==> config.mk <==
export PLATFORM = asap7
export DESIGN_NAME = hidden_output_collector
export DESIGN_NICKNAME = d
export VERILOG_FILES = /design/src/rtl/hidden_output_collector.sv
export SDC_FILE = /design/constraint.sdc
export NUM_CORES = 2
export LEC_CHECK = 0
export BUFFER_PORTS_ARGS = -buffer_cell BUFx2_ASAP7_75t_R
export CORE_UTILIZATION = 45
export CORNER = TC
export DETAILED_ROUTE_END_ITERATION = 10
export HOLD_SLACK_MARGIN = 3.0
export PLACE_DENSITY = 0.62
export REMOVE_ABC_BUFFERS = 1
export SLEW_MARGIN = 0
export SYNTH_ARGS = -nofsm -noshare
export SYNTH_HDL_FRONTEND = slang
export SYNTH_SLANG_ARGS = --single-unit
export TNS_END_PERCENT = 1
==> constraint.sdc <==
# times in ps, capacitances in fF
create_clock -name clk -period 470 [get_ports clk]
set_input_delay 0 -clock clk [delete_from_list [all_inputs] [get_ports clk]]
set_output_delay 0 -clock clk [all_outputs]
set_load 1 [all_outputs]
==> src/rtl/hidden_output_collector.sv <==
// hidden_output_collector
// Collects the per-neuron activation outputs of the hidden layer into one
// vector per frame. It then streams that vector, neuron 0 first, to the next
// layer over a valid/ready interface. Two banks are used as a ping-pong pair,
// so a new frame can be captured while the previous frame drains.
//
// Ports:
//   clk          rising-edge clock
//   rst          synchronous, active-high reset
//   in_valid     [numNeurons]            bit i = outvalid pulse of neuron i
//   in_data      [numNeurons*dataWidth]  neuron i word at [i*dataWidth +: dataWidth]
//   out_data     [dataWidth]             current serialized element (registered)
//   out_valid    out_data is valid
//   out_ready    downstream accepts out_data
//   out_last     high with out_valid on element numNeurons-1
//   overflow     sticky: a capture was dropped or duplicated
//   overflow_clr clears overflow (a new error on the same edge wins)
//
// Handshake: a beat transfers on a rising edge where out_valid and out_ready
// are both high. Once out_valid is raised, it stays high, and out_data and
// out_last stay unchanged, until that transfer happens. out_valid never
// depends combinationally on out_ready.

module hidden_output_collector #(
  parameter int numNeurons = 30,
  parameter int dataWidth  = 16,
  parameter int idxWidth   = $clog2(numNeurons)
) (
  input  logic                            clk,
  input  logic                            rst,
  input  logic [numNeurons-1:0]           in_valid,
  input  logic [numNeurons*dataWidth-1:0] in_data,
  output logic [dataWidth-1:0]            out_data,
  output logic                            out_valid,
  input  logic                            out_ready,
  output logic                            out_last,
  output logic                            overflow,
  input  logic                            overflow_clr
);

  localparam logic [idxWidth-1:0] LAST_IDX = idxWidth'(numNeurons - 1);

  typedef enum logic {
    ST_IDLE   = 1'b0,
    ST_STREAM = 1'b1
  } rd_state_t;

  // Storage: bank[b][i] holds word i of bank b. There is one capture mask
  // and one full flag per bank.
  logic [1:0][numNeurons-1:0][dataWidth-1:0] bank;
  logic [1:0][numNeurons-1:0]                mask;
  logic [1:0]                                bank_full;
  logic                                      wr_sel;
  logic                                      rd_sel;

  rd_state_t                                 rd_state;
  logic [idxWidth-1:0]                       idx;

  // Capture-side decode. Every term looks at bank_full as it was before this
  // edge. A bank freed on this edge therefore starts accepting captures on
  // the next edge.
  logic [numNeurons-1:0] cur_mask;
  logic [numNeurons-1:0] new_bits;
  logic [numNeurons-1:0] merged;
  logic                  wr_full;
  logic                  frame_done;
  logic                  dup_hit;
  logic                  drop_hit;
  logic                  accept;
  logic                  drain_done;
  logic [idxWidth-1:0]   idx_nxt;

  always_comb begin
    cur_mask   = mask[wr_sel];
    wr_full    = bank_full[wr_sel];
    new_bits   = wr_full ? '0 : (in_valid & ~cur_mask);
    merged     = cur_mask | new_bits;
    frame_done = !wr_full && (merged == '1);
    // The first value wins. A repeat pulse is reported and is not stored.
    dup_hit    = !wr_full && (|(in_valid & cur_mask));
    // Both banks are occupied, so every arriving pulse is lost.
    drop_hit   = wr_full && (|in_valid);
    accept     = out_valid && out_ready;
    drain_done = (rd_state == ST_STREAM) && accept && (idx == LAST_IDX);
    idx_nxt    = idx + idxWidth'(1);
  end

  // Capture path, bank bookkeeping and overflow flag.
  always_ff @(posedge clk) begin
    if (rst) begin
      bank      <= '0;
      mask      <= '0;
      bank_full <= '0;
      wr_sel    <= 1'b0;
      overflow  <= 1'b0;
    end else begin
      for (int i = 0; i < numNeurons; i++) begin
        if (new_bits[i]) begin
          bank[wr_sel][i] <= in_data[i*dataWidth +: dataWidth];
        end
      end

      if (frame_done) begin
        mask[wr_sel]      <= '0;
        bank_full[wr_sel] <= 1'b1;
        wr_sel            <= ~wr_sel;
      end else begin
        mask[wr_sel] <= merged;
      end

      // The drain always targets the other bank from a completing capture.
      // wr_sel's bank is empty whenever it completes, and rd_sel's bank is
      // full whenever it drains. Both updates can happen on the same edge.
      if (drain_done) begin
        bank_full[rd_sel] <= 1'b0;
      end

      if (dup_hit || drop_hit) begin
        overflow <= 1'b1;
      end else if (overflow_clr) begin
        overflow <= 1'b0;
      end
    end
  end

  // Read FSM. All outputs are registered and are zero while idle.
  always_ff @(posedge clk) begin
    if (rst) begin
      rd_state  <= ST_IDLE;
      rd_sel    <= 1'b0;
      idx       <= '0;
      out_valid <= 1'b0;
      out_data  <= '0;
      out_last  <= 1'b0;
    end else begin
      case (rd_state)
        ST_IDLE: begin
          if (bank_full[rd_sel]) begin
            rd_state  <= ST_STREAM;
            idx       <= '0;
            out_valid <= 1'b1;
            out_data  <= bank[rd_sel][0];
            out_last  <= 1'b0;
          end
        end
        ST_STREAM: begin
          if (accept) begin
            if (idx == LAST_IDX) begin
              // The last word has been taken. Release the bank and pass
              // through IDLE, which costs one bubble cycle.
              rd_state  <= ST_IDLE;
              rd_sel    <= ~rd_sel;
              idx       <= '0;
              out_valid <= 1'b0;
              out_data  <= '0;
              out_last  <= 1'b0;
            end else begin
              idx      <= idx_nxt;
              out_data <= bank[rd_sel][idx_nxt];
              out_last <= (idx_nxt == LAST_IDX);
            end
          end
        end
        default: begin
          rd_state  <= ST_IDLE;
          out_valid <= 1'b0;
          out_data  <= '0;
          out_last  <= 1'b0;
        end
      endcase
    end
  end

endmodule

==> impl_metrics.py <==
metrics = {
    "setup_path": {
        "cp_max_fo": 26,
        "worst-path-buf-inv": 1,
        "crit_arrival_ps": 544,
        "cp_common_cell": "OA211x2",
        "start_kind": "flop",
        "cp_slowest_cell": "DFFHQNx3",
        "r2r_slack_ps": 18,
        "cp_cell_sequence": "BUFx6f -> AND2x2 -> OA211x2 -> OR5x1 -> OA211x2 -> AO221x1 -> AOI211x1",
        "path_delay_family": "compound AO/OA/AOI/OAI gates",
        "critPathRequiredTime_ps": 562,
        "slowest_delay_ps": 92,
        "critPathCaptureType": "flop",
        "critical_path.startpoint": "idx[1]",
        "crit_type": "reg2reg",
        "r2r_start": "idx[1]",
    },
    "yosys": {
        "synth-async-reset-ratio_pct": 0,
        "syn_area_sq_um": 733,
        "syn_area_per_cell_sq_um": 0.134,
        "syn_inst": 5464,
        "ys_ff_latch": 1049,
        "synth.distinct_cells": 45,
        "ys_seq_area_share_pct": 41.7,
        "synthFlopType": "DFFHQNx1",
        "yosysWarnings": 1,
    },
    "routing": {
        "drtIter0Drc": 1817,
        "drt-vias-per-instance": 8.07,
        "drc": 0,
        "wl_um": 26400,
        "drtAntennaViolNets": 0,
        "dr.pass1.iters": 6,
        "wire_per_inst_um": 2.99,
        "vias": 71200,
    },
    "sta": {
        "fin_skew_ps": 13.4,
        "finalSetupTns_ps": 0,
        "setup_viol": 0,
        "hold_violations": 324,
        "worstMarginPinSlew_ps": 404,
        "min_period_over_period_pct": 96.2,
        "rsz0062_at_grt": "no",
        "finalCriticalPeriod_ps": 452,
        "whs_ps": -78.2,
        "max-slew-margin-rel_pct": -26.3,
        "slew_violations": 80,
        "max_freq_ghz": 2.21,
    },
    "cells_and_area": {
        "syn_to_final_growth_pct": 34.3,
        "finalNonFillerCells": 8817,
        "drive_above_1_share_pct": 60.1,
        "mostFrequentLayoutCells": "BUFx2, OA211x2, NAND2x1, DFFHQNx1, AO21x1",
        "nets": 8911,
        "final_common_cell": "BUFx2",
        "diodes": 0,
    },
    "placed_design": {
        "hpwl_um": 16200,
        "port_buffers": 532,
        "dp_cells": 6012,
        "routabilityCongestion": 0.612,
    },
    "clocking": {
        "post-cts-setup-buffers": 0,
        "post_cts_resized": 0,
        "cts_sinks": 1049,
        "clock_latency_ps": 116,
        "numCtsBuffers": 58,
        "clock_tree.buffer_depth": 3,
        "tritoncts": "done",
        "htree_levels": 2,
        "clkTransAtPathRegs_ps": 19,
        "ctsRootBufferMaster": "BUFx8",
    },
    "floorplan": {
        "die_w_um": 42.4,
        "core_sq_mm": 0.00162,
        "dieArea_sq_mm": 0.00179,
        "die_y_um": 42.4,
        "boundaryPins": 533,
        "rows": 149,
        "initial_core_util_pct": 45.2,
    },
    "global_route": {
        "grt_pass1_wl_um": 34200,
        "grt_overflow": 0,
        "grt_pass1_vias": 54600,
        "track_usage_pct": 15.5,
        "grt_max_degree": 183,
    },
    "pwr": {
        "clock_power_share_pct": 34.5,
        "pwr-share-comb_pct": 16.7,
        "p_sw_mw": 1.46,
        "ir_drop_v": 0.00397,
        "p_per_area_mw_per_mm2": 5930,
        "p_leak_nw": 950,
        "internal_power_mw": 4.38,
        "switching_share_pct": 24.9,
        "p_seq_share_pct": 48.7,
    },
    "hold_path": {
        "worstHoldPathType": "in2reg",
        "hold_path_startpoint": "in_data[269]",
    },
    "job": {
        "drv_cap": 0,
    },
    "run_status": {
        "outcome": "finished, violations left",
        "violations": "negative hold slack, max-slew violations",
    },
}
logic make-up (layout without fill, tap and decap cells):
group	after synthesis	in the layout	share of synthesized area [%]
simple gates	1744	1744	21.2
compound gates	1888	1888	30.1
buf+inv	777	3757	6.84
fa+ha+maj	1	1	0.0179
flops	1049	1049	41.7
xor+xnor	5	5	0.109
final timing paths:
path,endpoint,depth (start not counted)
min reg2reg,mask[13],2
max reg2reg,out_data[4],7
min,bank[749],2
max,out_data[4],7
cell usage after synthesis (all sizes together) (4+ instances only):
| master | count | area share, % |
|---|---|---|
| BUF | 523 | 5.3 |
| AND3 | 66 | 0.79 |
| OA221 | 6 | 0.19 |
| AOI21 | 55 | 0.88 |
| OR2 | 49 | 0.58 |
| OAI21 | 37 | 0.59 |
| AO211 | 5 | 0.16 |
| OR3 | 76 | 0.91 |
| OAI22 | 32 | 0.64 |
| AND4 | 32 | 0.45 |
| AOI211 | 26 | 0.62 |
| AOI22 | 6 | 0.12 |
| OR5 | 10 | 0.16 |
| OA21 | 61 | 0.85 |
| AOI221 | 14 | 0.39 |
| OA22 | 30 | 0.60 |
| NOR2 | 54 | 0.64 |
| AO31 | 5 | 0.16 |
| NAND2 | 1114 | 13 |
| OR4 | 95 | 1.3 |
| OA211 | 1133 | 18 |
| AO22 | 12 | 0.21 |
| AO221 | 67 | 1.3 |
| AND2 | 241 | 2.9 |
| AO21 | 297 | 3.5 |
| AO32 | 77 | 1.2 |
| XNOR2 | 4 | 0.088 |
| INV | 254 | 1.5 |
| DFFHQN | 1049 | 42 |
| OA222 | 16 | 0.38 |
layer usage:
metal	wire, um	part of all wire (%)	global-route usage (%)
M7	18	0.068	0
M6	27	0.10	0.144
M5	1030	3.9	3.75
M4	3860	15	5.66
M3	12600	48	30.4
M2	8850	34	36.2
power groups by stage:
stage	clock network [mW]	logic (mW)	registers, mW
final	2.01	0.977	2.84
after global routing	2.08	1.01	2.84
after CTS	2.00	0.754	2.85
after detailed placement	0	0.591	2.93
after global placement	0	0.590	2.93
after floorplan	0	0.460	2.92
sequential cells by signal (all words and copies together), names as in the netlist:
signal,flops
bank,960
bank_full,2
idx,5
mask,60
out_data,16
out_last,1
out_valid,1
overflow,1
rd_sel,1
rd_state,1
wr_sel,1
worst register-to-register path, stage delays in order (launching register included):
cell and delay [ps]:
DFFHQNx3 92, BUFx6f 39, AND2x2 88, OA211x2 68, OR5x1 46, OA211x2 45, AO221x1 37, AOI211x1 15
through the flow:
stage | total power [mW] | instance area, sq um | utilization, % | setup WS, ps
final | 5.83 | 984 | 60.7 | 17.8
after CTS | 5.60 | 876 | 54.1 | 27.3
after detailed placement | 3.52 | 762 | 47.0 | 41.7
after floorplan | 3.38 | 694 | - | -2090
after global routing | 5.93 | 984 | 60.7 | 15.1
after global placement | 3.52 | 762 | 47.0 | 42.7
final cells by class:
| type | instances | area [sq um] |
|---|---|---|
| clock buffers | 96 | 23.2 |
| clock inverters | 11 | 1.46 |
| fillers | 7969 | 637 |
| inverters | 254 | 11.4 |
| multi-input cells | 3638 | 377 |
| flip-flops and latches | 1049 | 306 |
| well taps | 373 | 10.9 |
| repair buffers | 3396 | 254 |
repair_timing:
| action | CTS | global route |
|---|---|---|
| hold buffers | 1225 | 1472 |
| setup endpoints to repair | 0 | 0 |
| hold endpoints to repair | 1042 | 720 |
Power figures use the tool's default switching activity.
